`src/rtl/uart_pkg.sv`:
```
// Shared UART definitions: receiver FSM encoding, frame width and the
// bit-period helper used by both the RX and TX sides.
package uart_pkg;

  localparam int UART_DATA_BITS = 8;

  typedef enum logic [1:0] {
    S_IDLE  = 2'd0,
    S_START = 2'd1,
    S_DATA  = 2'd2,
    S_STOP  = 2'd3
  } uart_rx_state_e;

  // Clock cycles per bit, truncated.
  function automatic int uart_bit_cycles(input int clk_freq, input int baud_rate);
    return clk_freq / baud_rate;
  endfunction

endpackage

```
`src/rtl/uart_rx_sync.sv`:
```
// Two-flop synchroniser for the asynchronous rxd pin, plus a delayed copy
// of the synchronised line for falling-edge detection.
module uart_rx_sync (
  input  logic clk,
  input  logic rst_n,
  input  logic rxd,
  output logic rxd_s,
  output logic fall
);

  logic r_meta;
  logic r_sync;
  logic r_prev;

  // Reset to the idle (high) line level so that reset release never looks
  // like a start edge.
  always_ff @(posedge clk or negedge rst_n) begin
    if (!rst_n) begin
      r_meta <= 1'b1;
      r_sync <= 1'b1;
      r_prev <= 1'b1;
    end else begin
      // NOTE: non-blocking assignments make every flop sample the old value of
      // its predecessor, which is what turns these three lines into a shift chain.
      r_meta <= rxd;
      r_sync <= r_meta;
      r_prev <= r_sync;
    end
  end

  assign rxd_s = r_sync;
  assign fall  = r_prev & ~r_sync;

endmodule

```
`src/rtl/uart_rx.sv`:
```
// 8N1 UART receiver: start-bit validation, centre sampling with a
// restartable bit timer, one-cycle valid / framing-error strobes.
module uart_rx
  import uart_pkg::*;
#(
  parameter int CLK_FREQ  = 25_000_000,
  parameter int BAUD_RATE = 115200
) (
  input  logic                      clk,
  input  logic                      rst_n,
  input  logic                      rxd,
  output logic [UART_DATA_BITS-1:0] rx_data,
  output logic                      rx_valid,
  output logic                      rx_frame_err,
  output logic                      rx_busy
);

  localparam int BIT_CYCLES  = uart_bit_cycles(CLK_FREQ, BAUD_RATE);
  localparam int HALF_CYCLES = BIT_CYCLES / 2;
  localparam int TW          = $clog2(BIT_CYCLES + 1);
  localparam int IW          = $clog2(UART_DATA_BITS);

  localparam logic [TW-1:0] BIT_T    = TW'(BIT_CYCLES);
  localparam logic [TW-1:0] HALF_T   = TW'(HALF_CYCLES);
  localparam logic [IW-1:0] LAST_IDX = IW'(UART_DATA_BITS - 1);

  if (BIT_CYCLES < 4) begin : g_bad_baud
    $error("uart_rx: CLK_FREQ/BAUD_RATE must be at least 4");
  end

  logic w_rxd_s;
  logic w_fall;

  uart_rx_sync u_sync (
    .clk   (clk),
    .rst_n (rst_n),
    .rxd   (rxd),
    .rxd_s (w_rxd_s),
    .fall  (w_fall)
  );

  uart_rx_state_e            r_state;
  uart_rx_state_e            w_state_next;
  logic [TW-1:0]             r_timer;
  logic [IW-1:0]             r_bit_idx;
  logic [UART_DATA_BITS-1:0] r_shift;
  logic [UART_DATA_BITS-1:0] r_data;
  logic                      r_valid;
  logic                      r_frame_err;

  logic w_at_half;
  logic w_at_bit;
  logic w_restart;
  logic w_shift;
  logic w_good;
  logic w_bad;

  assign w_at_half = (r_timer == HALF_T);
  assign w_at_bit  = (r_timer == BIT_T);

  always_ff @(posedge clk or negedge rst_n) begin
    if (!rst_n) r_state <= S_IDLE;
    else        r_state <= w_state_next;
  end

  always_comb begin
    // NOTE: every output of this block gets a default before the case, so no
    // path leaves a signal unassigned and no latch is inferred.
    w_state_next = r_state;
    w_restart    = 1'b0;
    w_shift      = 1'b0;
    w_good       = 1'b0;
    w_bad        = 1'b0;
    unique case (r_state)
      S_IDLE: begin
        if (w_fall) begin
          w_state_next = S_START;
          w_restart    = 1'b1;
        end
      end
      S_START: begin
        if (w_at_half) begin
          w_restart    = 1'b1;
          w_state_next = w_rxd_s ? S_IDLE : S_DATA;
        end
      end
      S_DATA: begin
        if (w_at_bit) begin
          w_restart = 1'b1;
          w_shift   = 1'b1;
          if (r_bit_idx == LAST_IDX) w_state_next = S_STOP;
        end
      end
      S_STOP: begin
        if (w_at_bit) begin
          w_state_next = S_IDLE;
          w_good       = w_rxd_s;
          w_bad        = ~w_rxd_s;
        end
      end
      default: w_state_next = S_IDLE;
    endcase
  end

  // The cycle that triggers a restart is tick 0 of the new interval, so the
  // timer reloads to 1 and the sample lands exactly on the compare value.
  always_ff @(posedge clk or negedge rst_n) begin
    if (!rst_n) begin
      r_timer     <= '0;
      r_bit_idx   <= '0;
      r_shift     <= '0;
      r_data      <= '0;
      r_valid     <= 1'b0;
      r_frame_err <= 1'b0;
    end else begin
      if (w_state_next == S_IDLE) r_timer <= '0;
      else if (w_restart)         r_timer <= TW'(1);
      else                        r_timer <= r_timer + TW'(1);

      if (r_state == S_START) r_bit_idx <= '0;
      else if (w_shift)       r_bit_idx <= r_bit_idx + IW'(1);

      if (w_shift) r_shift <= {w_rxd_s, r_shift[UART_DATA_BITS-1:1]};
      if (w_good)  r_data  <= r_shift;

      r_valid     <= w_good;
      r_frame_err <= w_bad;
    end
  end

  assign rx_data      = r_data;
  assign rx_valid     = r_valid;
  assign rx_frame_err = r_frame_err;
  assign rx_busy      = (r_state != S_IDLE);

endmodule

```
`config.mk`:
```
export PLATFORM = asap7
export DESIGN_NAME = uart_rx
export DESIGN_NICKNAME = d
export VERILOG_FILES = /design/src/rtl/uart_pkg.sv /design/src/rtl/uart_rx_sync.sv /design/src/rtl/uart_rx.sv
export SDC_FILE = /design/constraint.sdc
export NUM_CORES = 1
export LEC_CHECK = 0
export ABC_AREA = 0
export BUFFER_PORTS_ARGS = -buffer_cell BUFx2_ASAP7_75t_R
export CORE_MARGIN = 1
export CORE_UTILIZATION = 39
export CORNER = BC
export CTS_CLUSTER_SIZE = 28
export DETAILED_ROUTE_END_ITERATION = 8
export PLACE_DENSITY = 0.65
export SYNTH_ARGS = -nofsm -noshare
export SYNTH_HDL_FRONTEND = slang
export SYNTH_SLANG_ARGS = --single-unit
```
`constraint.sdc`:
```
# times in ps, capacitances in fF
create_clock -name clk -period 230 [get_ports clk]
set_input_delay 46 -clock clk [delete_from_list [all_inputs] [get_ports clk]]
set_output_delay 46 -clock clk [all_outputs]
set_load 5 [all_outputs]
```
* After elaboration in Yosys (flattened, before gate mapping)
Index checks and enable logic that the tools add are counted.
** Storage, ports and cells
- Register bits after elaboration :: 34
- Bits of input ports :: 3
- Output and inout port bits :: 11
** Operators by class
- $add $sub $neg :: 2
- Eq/ne operators :: 6
- Muxes and demuxes :: 20
- Bitwise operators :: 2
- Reduce and logical (&&, ||, !) cells :: 4
** Operators with widths (number)
- $mux 8 :: 2
- $mux 2 :: 6
- $add 8x1->8 const B :: 1
- $eq 8x7->1 const B :: 1
- $eq 8x8->1 const B :: 1
- $mux 1 :: 8
- $pmux 2 s4 :: 1
- $mux 3 :: 2
- $eq 2x2->1 const B :: 2
- $logic_not 2->1 :: 2
- $reduce_bool 2->1 :: 2
- $add 3x1->3 const B :: 1
- $eq 3x3->1 const B :: 1
- $pmux 1 s3 :: 1
- $eq 2x1->1 const B :: 1
- $and 1x1->1 :: 1
- $not 1->1 :: 1

* Longest topological paths before layout
Gate-level depths: netlist (run 1).
- Depth in word-level cells :: 6
- Gate-level depth with buffers :: 7

* Modules after synthesis
A second synthesis (run 1) with hierarchy kept.
** Unflattened totals
- Cells, all modules :: 154
- Area, all modules :: 24.144 µm²
** By module, submodules not included
- uart_rx :: instances 1, cells an instance 147, area an instance 22.686 µm², sequential area each 11.751 µm²
- uart_rx_sync :: instances 1, cells an instance 7, area an instance 1.458 µm², sequential area each 1.137 µm²

* Worst setup path before layout (run 1)
Ideal clock, no wire load.
- Path type :: flip-flop to flip-flop
- Start :: register r_timer[0]
- End :: register r_shift[7]
- Library setup time :: 14.7 ps
- Arrival time :: 181.7 ps
- Required time :: 215.3 ps
- Setup slack :: 33.6 ps
- Cell stages (with the launch flop) :: 7
- Path buffers :: 2
- Period minus slack after synthesis :: 196.4 ps
- Cells stage by stage :: DFFASRHQNx1 OR4x1 BUFx2 OR3x1 BUFx4f NAND2x1 OA21x2
** On the way
- Word-level cells in the longest chain between the ends :: 3
** Ends and longest elaborated chain
- from (decl) :: line uart_rx.sv:44 : logic [TW-1:0] r_timer;
- from (signal assigned) :: line uart_rx.sv:118 : else r_timer <= r_timer + TW'(1);
- $eq 8x8->1 :: line uart_rx.sv:59 : assign w_at_bit = (r_timer == BIT_T);
- $mux 1 :: line uart_rx.sv:88 : if (w_at_bit) begin
- $mux 1 :: line uart_rx.sv:74 : unique case (r_state)
- to (signal assigned) :: line uart_rx.sv:123 : if (w_shift) r_shift <= {w_rxd_s, r_shift[UART_DATA_BITS-1:1]};
- to (decl) :: line uart_rx.sv:46 : logic [UART_DATA_BITS-1:0] r_shift;
No other way between the ends.
A chain may end at the register's enable or synchronous reset.

* Final worst setup path (run 1)
- Start :: register r_timer[5]
- End :: register r_data[3], in the netlist rx_data[3]
** On the way
- Word-level cells in the longest chain between the ends :: 3
** Ends and longest elaborated chain
- $eq 8x8->1 :: line uart_rx.sv:59
- $mux 1 :: line uart_rx.sv:95 : if (w_at_bit) begin
- $mux 1 :: line uart_rx.sv:74
- to (signal assigned) :: line uart_rx.sv:124 : if (w_good) r_data <= r_shift;
- to (decl) :: line uart_rx.sv:47 : logic [UART_DATA_BITS-1:0] r_data;
No other way between the ends.

==> results.cfg, run 1 <==
[critical_path]
slowest_stage = DFFASRHQNx1
path_class = reg2reg
crit_fanout = 9
cp_cell_sequence = INVx1 -> OR4x1 -> OR5x1 -> BUFx3 -> AND2x4 -> AOI21x1
start_kind = flop
critPathCaptureType = flop
crit_arrival_ps = 238
cp.required_ps = 257
cp_top_family = simple AND/OR/NAND/NOR gates
max_stage_delay_ps = 54
cp.buffers_inverters = 2

[clock_network]
htree_levels = 2
cts_tree = built
clk_latency_ps = 39
cts.repair.resized = 0
hold_buffers = 0
post-cts-setup-buffers = 0
cts_root_buffer = BUFx2
cts.clk_slew.worst_paths_ps = 25
cts.sinks = 34
cts.path.max_buffers = 2
cts_buffers = 5

[sta]
slew_violations = 0
hold_viol = 0
post-route-period-util = 0.919
fin_skew_ps = 3.70
max_slew_margin = 0.830
grt_setup_unrepaired = no
tightest_slew_ps = 54.3
setup_tns_ps = 0
fin_crit_ps = 211
layout_setup_ws_ps = 18.7
fmax_mhz = 4730
setup_violations = 0

[synth]
ys_seq_area_frac = 0.532
ys_ff_latch = 34
netlist_instances = 155
ys_types = 29
avgSynthCellArea_sq_um = 0.156
ys_warn_count = 1
syn-cell-area_sq_um = 24.2

[grt]
gr-total-overflow = 0
grt_pass1_vias = 1354
grt_max_degree = 24
grt_usage = 0.0500
grt_pass1_wl_um = 627

[route]
viasPerCell = 5.91
drtIter0Drc = 30
vias = 1578
firstDrtPassIters = 2
wl_per_cell_um = 1.42
drc = 0
routed_wl_um = 380
postRouteAntennaNets = 0

[worst_hold_path]
hold_class = in2reg

[run_status]
status = finished clean

[die]
core_sq_um = 59.2
num_io_pins = 14
die_x_um = 9.88
fp-row-count = 28
die_h_um = 9.88
die_area_sq_um = 97.7
initial_utilization = 0.409

[pwr]
power.density_nw_per_um2 = 13900
ir_drop_uv = 2760
p_total_mw = 0.402
power.leakage_nw = 13.8

[place]
port_buffers = 13
place.gp.congestion = 0.525
placement.setup.worst_slack_ps = 22.2
dpl.hpwl_um = 284

[layout]
final_cell_mix = 34 x DFFASRHQNx1, 34 x TIEHIx1, 23 x INVx1, 18 x BUFx2, 15 x AOI21x1
drive_gt1_frac = 0.294
finalNetCount = 213
syn_to_final_growth_pct = 19.7
n_antenna_cell = 0

[job]
drv_cap = 0
## Yosys cell counts (all sizes together)
master | count | share of area
AND2 | 18 | 0.084
AND3 | 4 | 0.014
AND4 | 9 | 0.038
AND5 | 1 | 0.0048
AO21 | 1 | 0.0036
AOI21 | 15 | 0.072
BUF | 6 | 0.023
DFFASRHQN | 34 | 0.53
INV | 26 | 0.050
NAND2 | 9 | 0.032
NOR2 | 3 | 0.011
NOR3 | 1 | 0.0066
OA21 | 4 | 0.017
OA31 | 1 | 0.0090
OA33 | 1 | 0.0060
OAI21 | 2 | 0.0096
OR2 | 3 | 0.011
OR3 | 4 | 0.014
OR4 | 7 | 0.029
OR5 | 2 | 0.0096
TIEHI | 1 | 0.0018
XNOR2 | 1 | 0.0066
XOR2 | 2 | 0.013
## per-layer routing
layer / wire length [um] / vias to the layer above / global-route usage
M7: 0 / - / 0
M4: 39 / 12 / 0.0157
M3: 175 / 93 / 0.0918
M6: 0 / 0 / 0
M5: 14 / 0 / 0.0228
M1: - / 585 / -
M2: 151 / 888 / 0.116
## sequential cells by signal, indices dropped and copies added, names as in the netlist
signal,count
rx_valid,1
u_sync.rxd_s,1
rx_frame_err,1
rx_data,8
u_sync.r_prev,1
r_bit_idx,3
r_timer,8
r_shift,8
u_sync.r_meta,1
r_state,2
## metrics by stage
| step | instance area [sq um] | instances | hold slack, ps | utilization |
|---|---|---|---|---|
| after global routing | 29.0 | 267 | 0.875 | 0.490 |
| after detailed placement | 28.4 | 259 | 31.3 | 0.480 |
| after floorplan | 25.7 | 188 | 20.2 | - |
| final | 29.0 | 267 | 3.67 | 0.490 |
| after global placement | 28.4 | 259 | 31.0 | 0.480 |
| after CTS | 29.0 | 267 | 2.53 | 0.490 |
## cell type report
type	instances	area, sq um
inverter	26	1.21
tie	34	1.49
timing repair buffer	21	1.65
clock inverter	3	0.248
tap	56	1.63
clock buffer	5	0.365
sequential	34	12.9
multi-input combinational	88	9.52
fill	294	30.2
## path summary, 6_finish.rpt
| check | startpoint | end | slack (ps) | cells after the start |
|---|---|---|---|---|
| max | r_timer[5]$_DFF_PN0_ | rx_data[3]$_DFFE_PN0P_ | 19 | 6 |
| min | rxd | u_sync.r_meta$_DFF_PN1_ | 4 | 1 |
| max reg2reg | r_timer[5]$_DFF_PN0_ | rx_data[3]$_DFFE_PN0P_ | 19 | 6 |
| min reg2reg | u_sync.r_meta$_DFF_PN1_ | u_sync.rxd_s$_DFF_PN1_ | 29 | 1 |
| max in group asynchronous | rst_n | r_state[0]$_DFF_PN0_ | 172 | 2 |
| min in group asynchronous | rst_n | r_timer[0]$_DFF_PN0_ | 6 | 1 |
## power by group
part	total (mW)	internal, mW	switching, mW	leakage (nW)
combinational	0.0969	0.0471	0.0497	9.89
clock	0.123	0.0381	0.0849	0.397
sequential	0.182	0.160	0.0224	3.51
## logic make-up (layout without fill, tap and decap cells)
kind of cell,count (synthesis),count (layout),share of synthesized area
other cells,1,34,0.00181
xor+xnor,3,3,0.0199
compound gates,24,24,0.117
buf+inv,32,55,0.0734
flops,34,34,0.532
simple gates,61,61,0.256
(Power assumes the default switching activity.)
==> run 2: changes to the inputs <==
--- a/config.mk
+++ b/config.mk
@@ -12,7 +12,7 @@
 export CORNER = BC
 export CTS_CLUSTER_SIZE = 28
 export DETAILED_ROUTE_END_ITERATION = 8
-export PLACE_DENSITY = 0.65
+export PLACE_DENSITY = 0.67
 export SYNTH_ARGS = -nofsm -noshare
 export SYNTH_HDL_FRONTEND = slang
 export SYNTH_SLANG_ARGS = --single-unit
==> constraint.sdc (replaced) <==
# times in ps, capacitances in fF
create_clock -name clk -period 178 [get_ports clk]
set_input_delay 35.6 -clock clk [delete_from_list [all_inputs] [get_ports clk]]
set_output_delay 35.6 -clock clk [all_outputs]
set_load 5 [all_outputs]
==> run 2 against run 1 <==
  * The flow now finishes with violations (negative setup slack)
  * Via count increased by 2.3%
  * Non-clock buffer count rose by 24
  * Global-route usage rose by 0.43 points
  * Critical path depth unchanged
  * Clock power increased by 31%
  * Worst hold slack improved by 2.4 ps
  * Combinational power rose by 98%
  * Core utilization increased by 4.5 points
  * Count of clock-buffer cells in the layout increased by 1
  * Setup slack worse by 30 ps
  * Clock skew barely moved
  * Critical endpoint is now r_timer[7]$_DFF_PN0_
  * Largest cell class unchanged
==> results.cfg, run 2 (same netlist as run 1, synthesis figures left out) <==
[run_status]
status = finished with violations
violations = negative setup slack

[grt]
gr-total-overflow = 0
grt_pass1_vias = 1521
grt_max_degree = 21
grt_pass1_wl_um = 684
grt_usage = 0.0543

[critical_path]
cp.depth = 6
r2r_setup_slack_ps = -11
slowest_stage = DFFASRHQNx1
r2r_start = r_timer[1]$_DFF_PN0_
startpoint = r_timer[1]$_DFF_PN0_
crit_fanout = 3
r2r-end = r_timer[7]$_DFF_PN0_
path_class = reg2reg
max_stage_delay_ps = 49
cp.buffers_inverters = 1
endpoint = r_timer[7]$_DFF_PN0_
cp_cell_sequence = BUFx3 -> OR4x1 -> OR3x1 -> OR2x2 -> XNOR2x2 -> AND3x1
cp.required_ps = 205
crit_arrival_ps = 217
rr_worst_depth = 6
cp_top_family = simple AND/OR/NAND/NOR gates
start_kind = flop
critPathCaptureType = flop

[place]
dpl.hpwl_um = 294
place.gp.congestion = 0.506
port_buffers = 13
dpl_cell_area_sq_um = 29.8
placement.setup.worst_slack_ps = -11.7

[clock_network]
cts_tree = built
cts.path.max_buffers = 2
htree_levels = 2
cts.sinks = 34
cts_buffers = 5
cts.clk_slew.worst_paths_ps = 23
cts_root_buffer = BUFx2
clk_latency_ps = 37

[die]
die_x_um = 9.88
num_io_pins = 14
die_h_um = 9.88
initial_utilization = 0.409
fp-row-count = 28
core_sq_um = 59.2
die_area_sq_um = 97.7

[route]
postRouteAntennaNets = 0
routed_wl_um = 400
vias = 1614
drtIter0Drc = 53
firstDrtPassIters = 3
viasPerCell = 5.57
drc = 0
wl_per_cell_um = 1.38

[layout]
n_antenna_cell = 0
finalNetCount = 237
final_cell_mix = 34 x DFFASRHQNx1, 34 x TIEHIx1, 26 x BUFx3, 22 x INVx1, 19 x BUFx2
syn_to_final_growth_pct = 30.7
drive_gt1_frac = 0.389
fin_area_sq_um = 31.7

[sta]
max_slew_margin = 0.837
setup_violations = 18
tightest_slew_ps = 52.3
fmax_mhz = 5280
layout_setup_ws_ps = -11.5
hold_viol = 0
fin_crit_ps = 189
fin_skew_ps = 3.74
grt_setup_unrepaired = yes
slew_violations = 0
post-route-period-util = 1.06

[pwr]
pwr-share-clk = 0.278
comb_power_share = 0.332
p_sw_frac = 0.346
power.internal_mw = 0.378
ir_drop_uv = 5890
seqPwrFrac = 0.390
power_switching_mw = 0.200
power.leakage_nw = 17.5
power.density_nw_per_um2 = 18300

[job]
drv_cap = 0

[worst_hold_path]
hold_class = in2reg
[run 2: how the worst min path moves through the flow]
stage,cells past startpoint,endpoint,startpoint
final,2,u_sync.r_meta$_DFF_PN1_,rxd
after global routing,2,u_sync.r_meta$_DFF_PN1_,rxd
after CTS,1,rx_data[6]$_DFFE_PN0P_,rst_n
after detailed placement,1,u_sync.rxd_s$_DFF_PN1_,u_sync.r_meta$_DFF_PN1_
after global placement,1,u_sync.rxd_s$_DFF_PN1_,u_sync.r_meta$_DFF_PN1_
after floorplan,0,u_sync.r_meta$_DFF_PN1_,rst_n
[run 2: worst reg2reg max path, delay by kind of cell, from the launching register on]
| kind | cells | stage delay (ps) |
|---|---|---|
| AND/OR/NAND/NOR | 4 | 92 |
| flip-flops | 1 | 49 |
| XOR/XNOR | 1 | 20 |
| buffers and inverters | 1 | 18 |
[run 2: stage by stage]
step	hold slack, ps	TNS, ps	power (mW)	std cells	utilization
2_1_floorplan	9.81	-154	0.337	188	-
3_3_place_gp	31.7	-114	0.402	273	0.503
3_5_place_dp	32.1	-146	0.403	273	0.503
4_1_cts	0.0973	-132	0.577	286	0.525
5_1_grt	3.94	-230	0.599	290	0.535
6_report	6.10	-136	0.579	290	0.535
[run 2: layout make-up]
class                      instances  area [sq um]
tie                               34          1.49
inverter                          26          1.24
fill                             318          27.5
timing repair buffer              45          4.02
clock buffer                       6         0.539
multi-input combinational         88          9.80
tap                               56          1.63
clock inverter                     1        0.0729
sequential                        34          12.9
[run 2: timing repair]
item,4_1_cts,5_1_grt
pin swaps,15,8
cloned,0,0
gates resized for setup,3,6
hold buffers,1,1
endpoints found under the setup margin,25,30
endpoints found under the hold margin,1,5
setup buffers,5,3
[run 2: power groups by stage]
stage | Combinational, mW | Sequential [mW] | Clock (mW)
final | 0.192 | 0.226 | 0.161
after floorplan | 0.0963 | 0.240 | 0
after detailed placement | 0.169 | 0.234 | 0
after global routing | 0.201 | 0.227 | 0.171
after global placement | 0.167 | 0.234 | 0
after CTS | 0.187 | 0.226 | 0.164
[run 2: routing by layer]
metal  vias up  track usage  wire length (um)
M1         632            -                 -
M2         897        0.119               154
M3          73        0.107               200
M4          12       0.0174                32
M5           0       0.0220                12
M6           0            0                 0
M7           -            0                 0
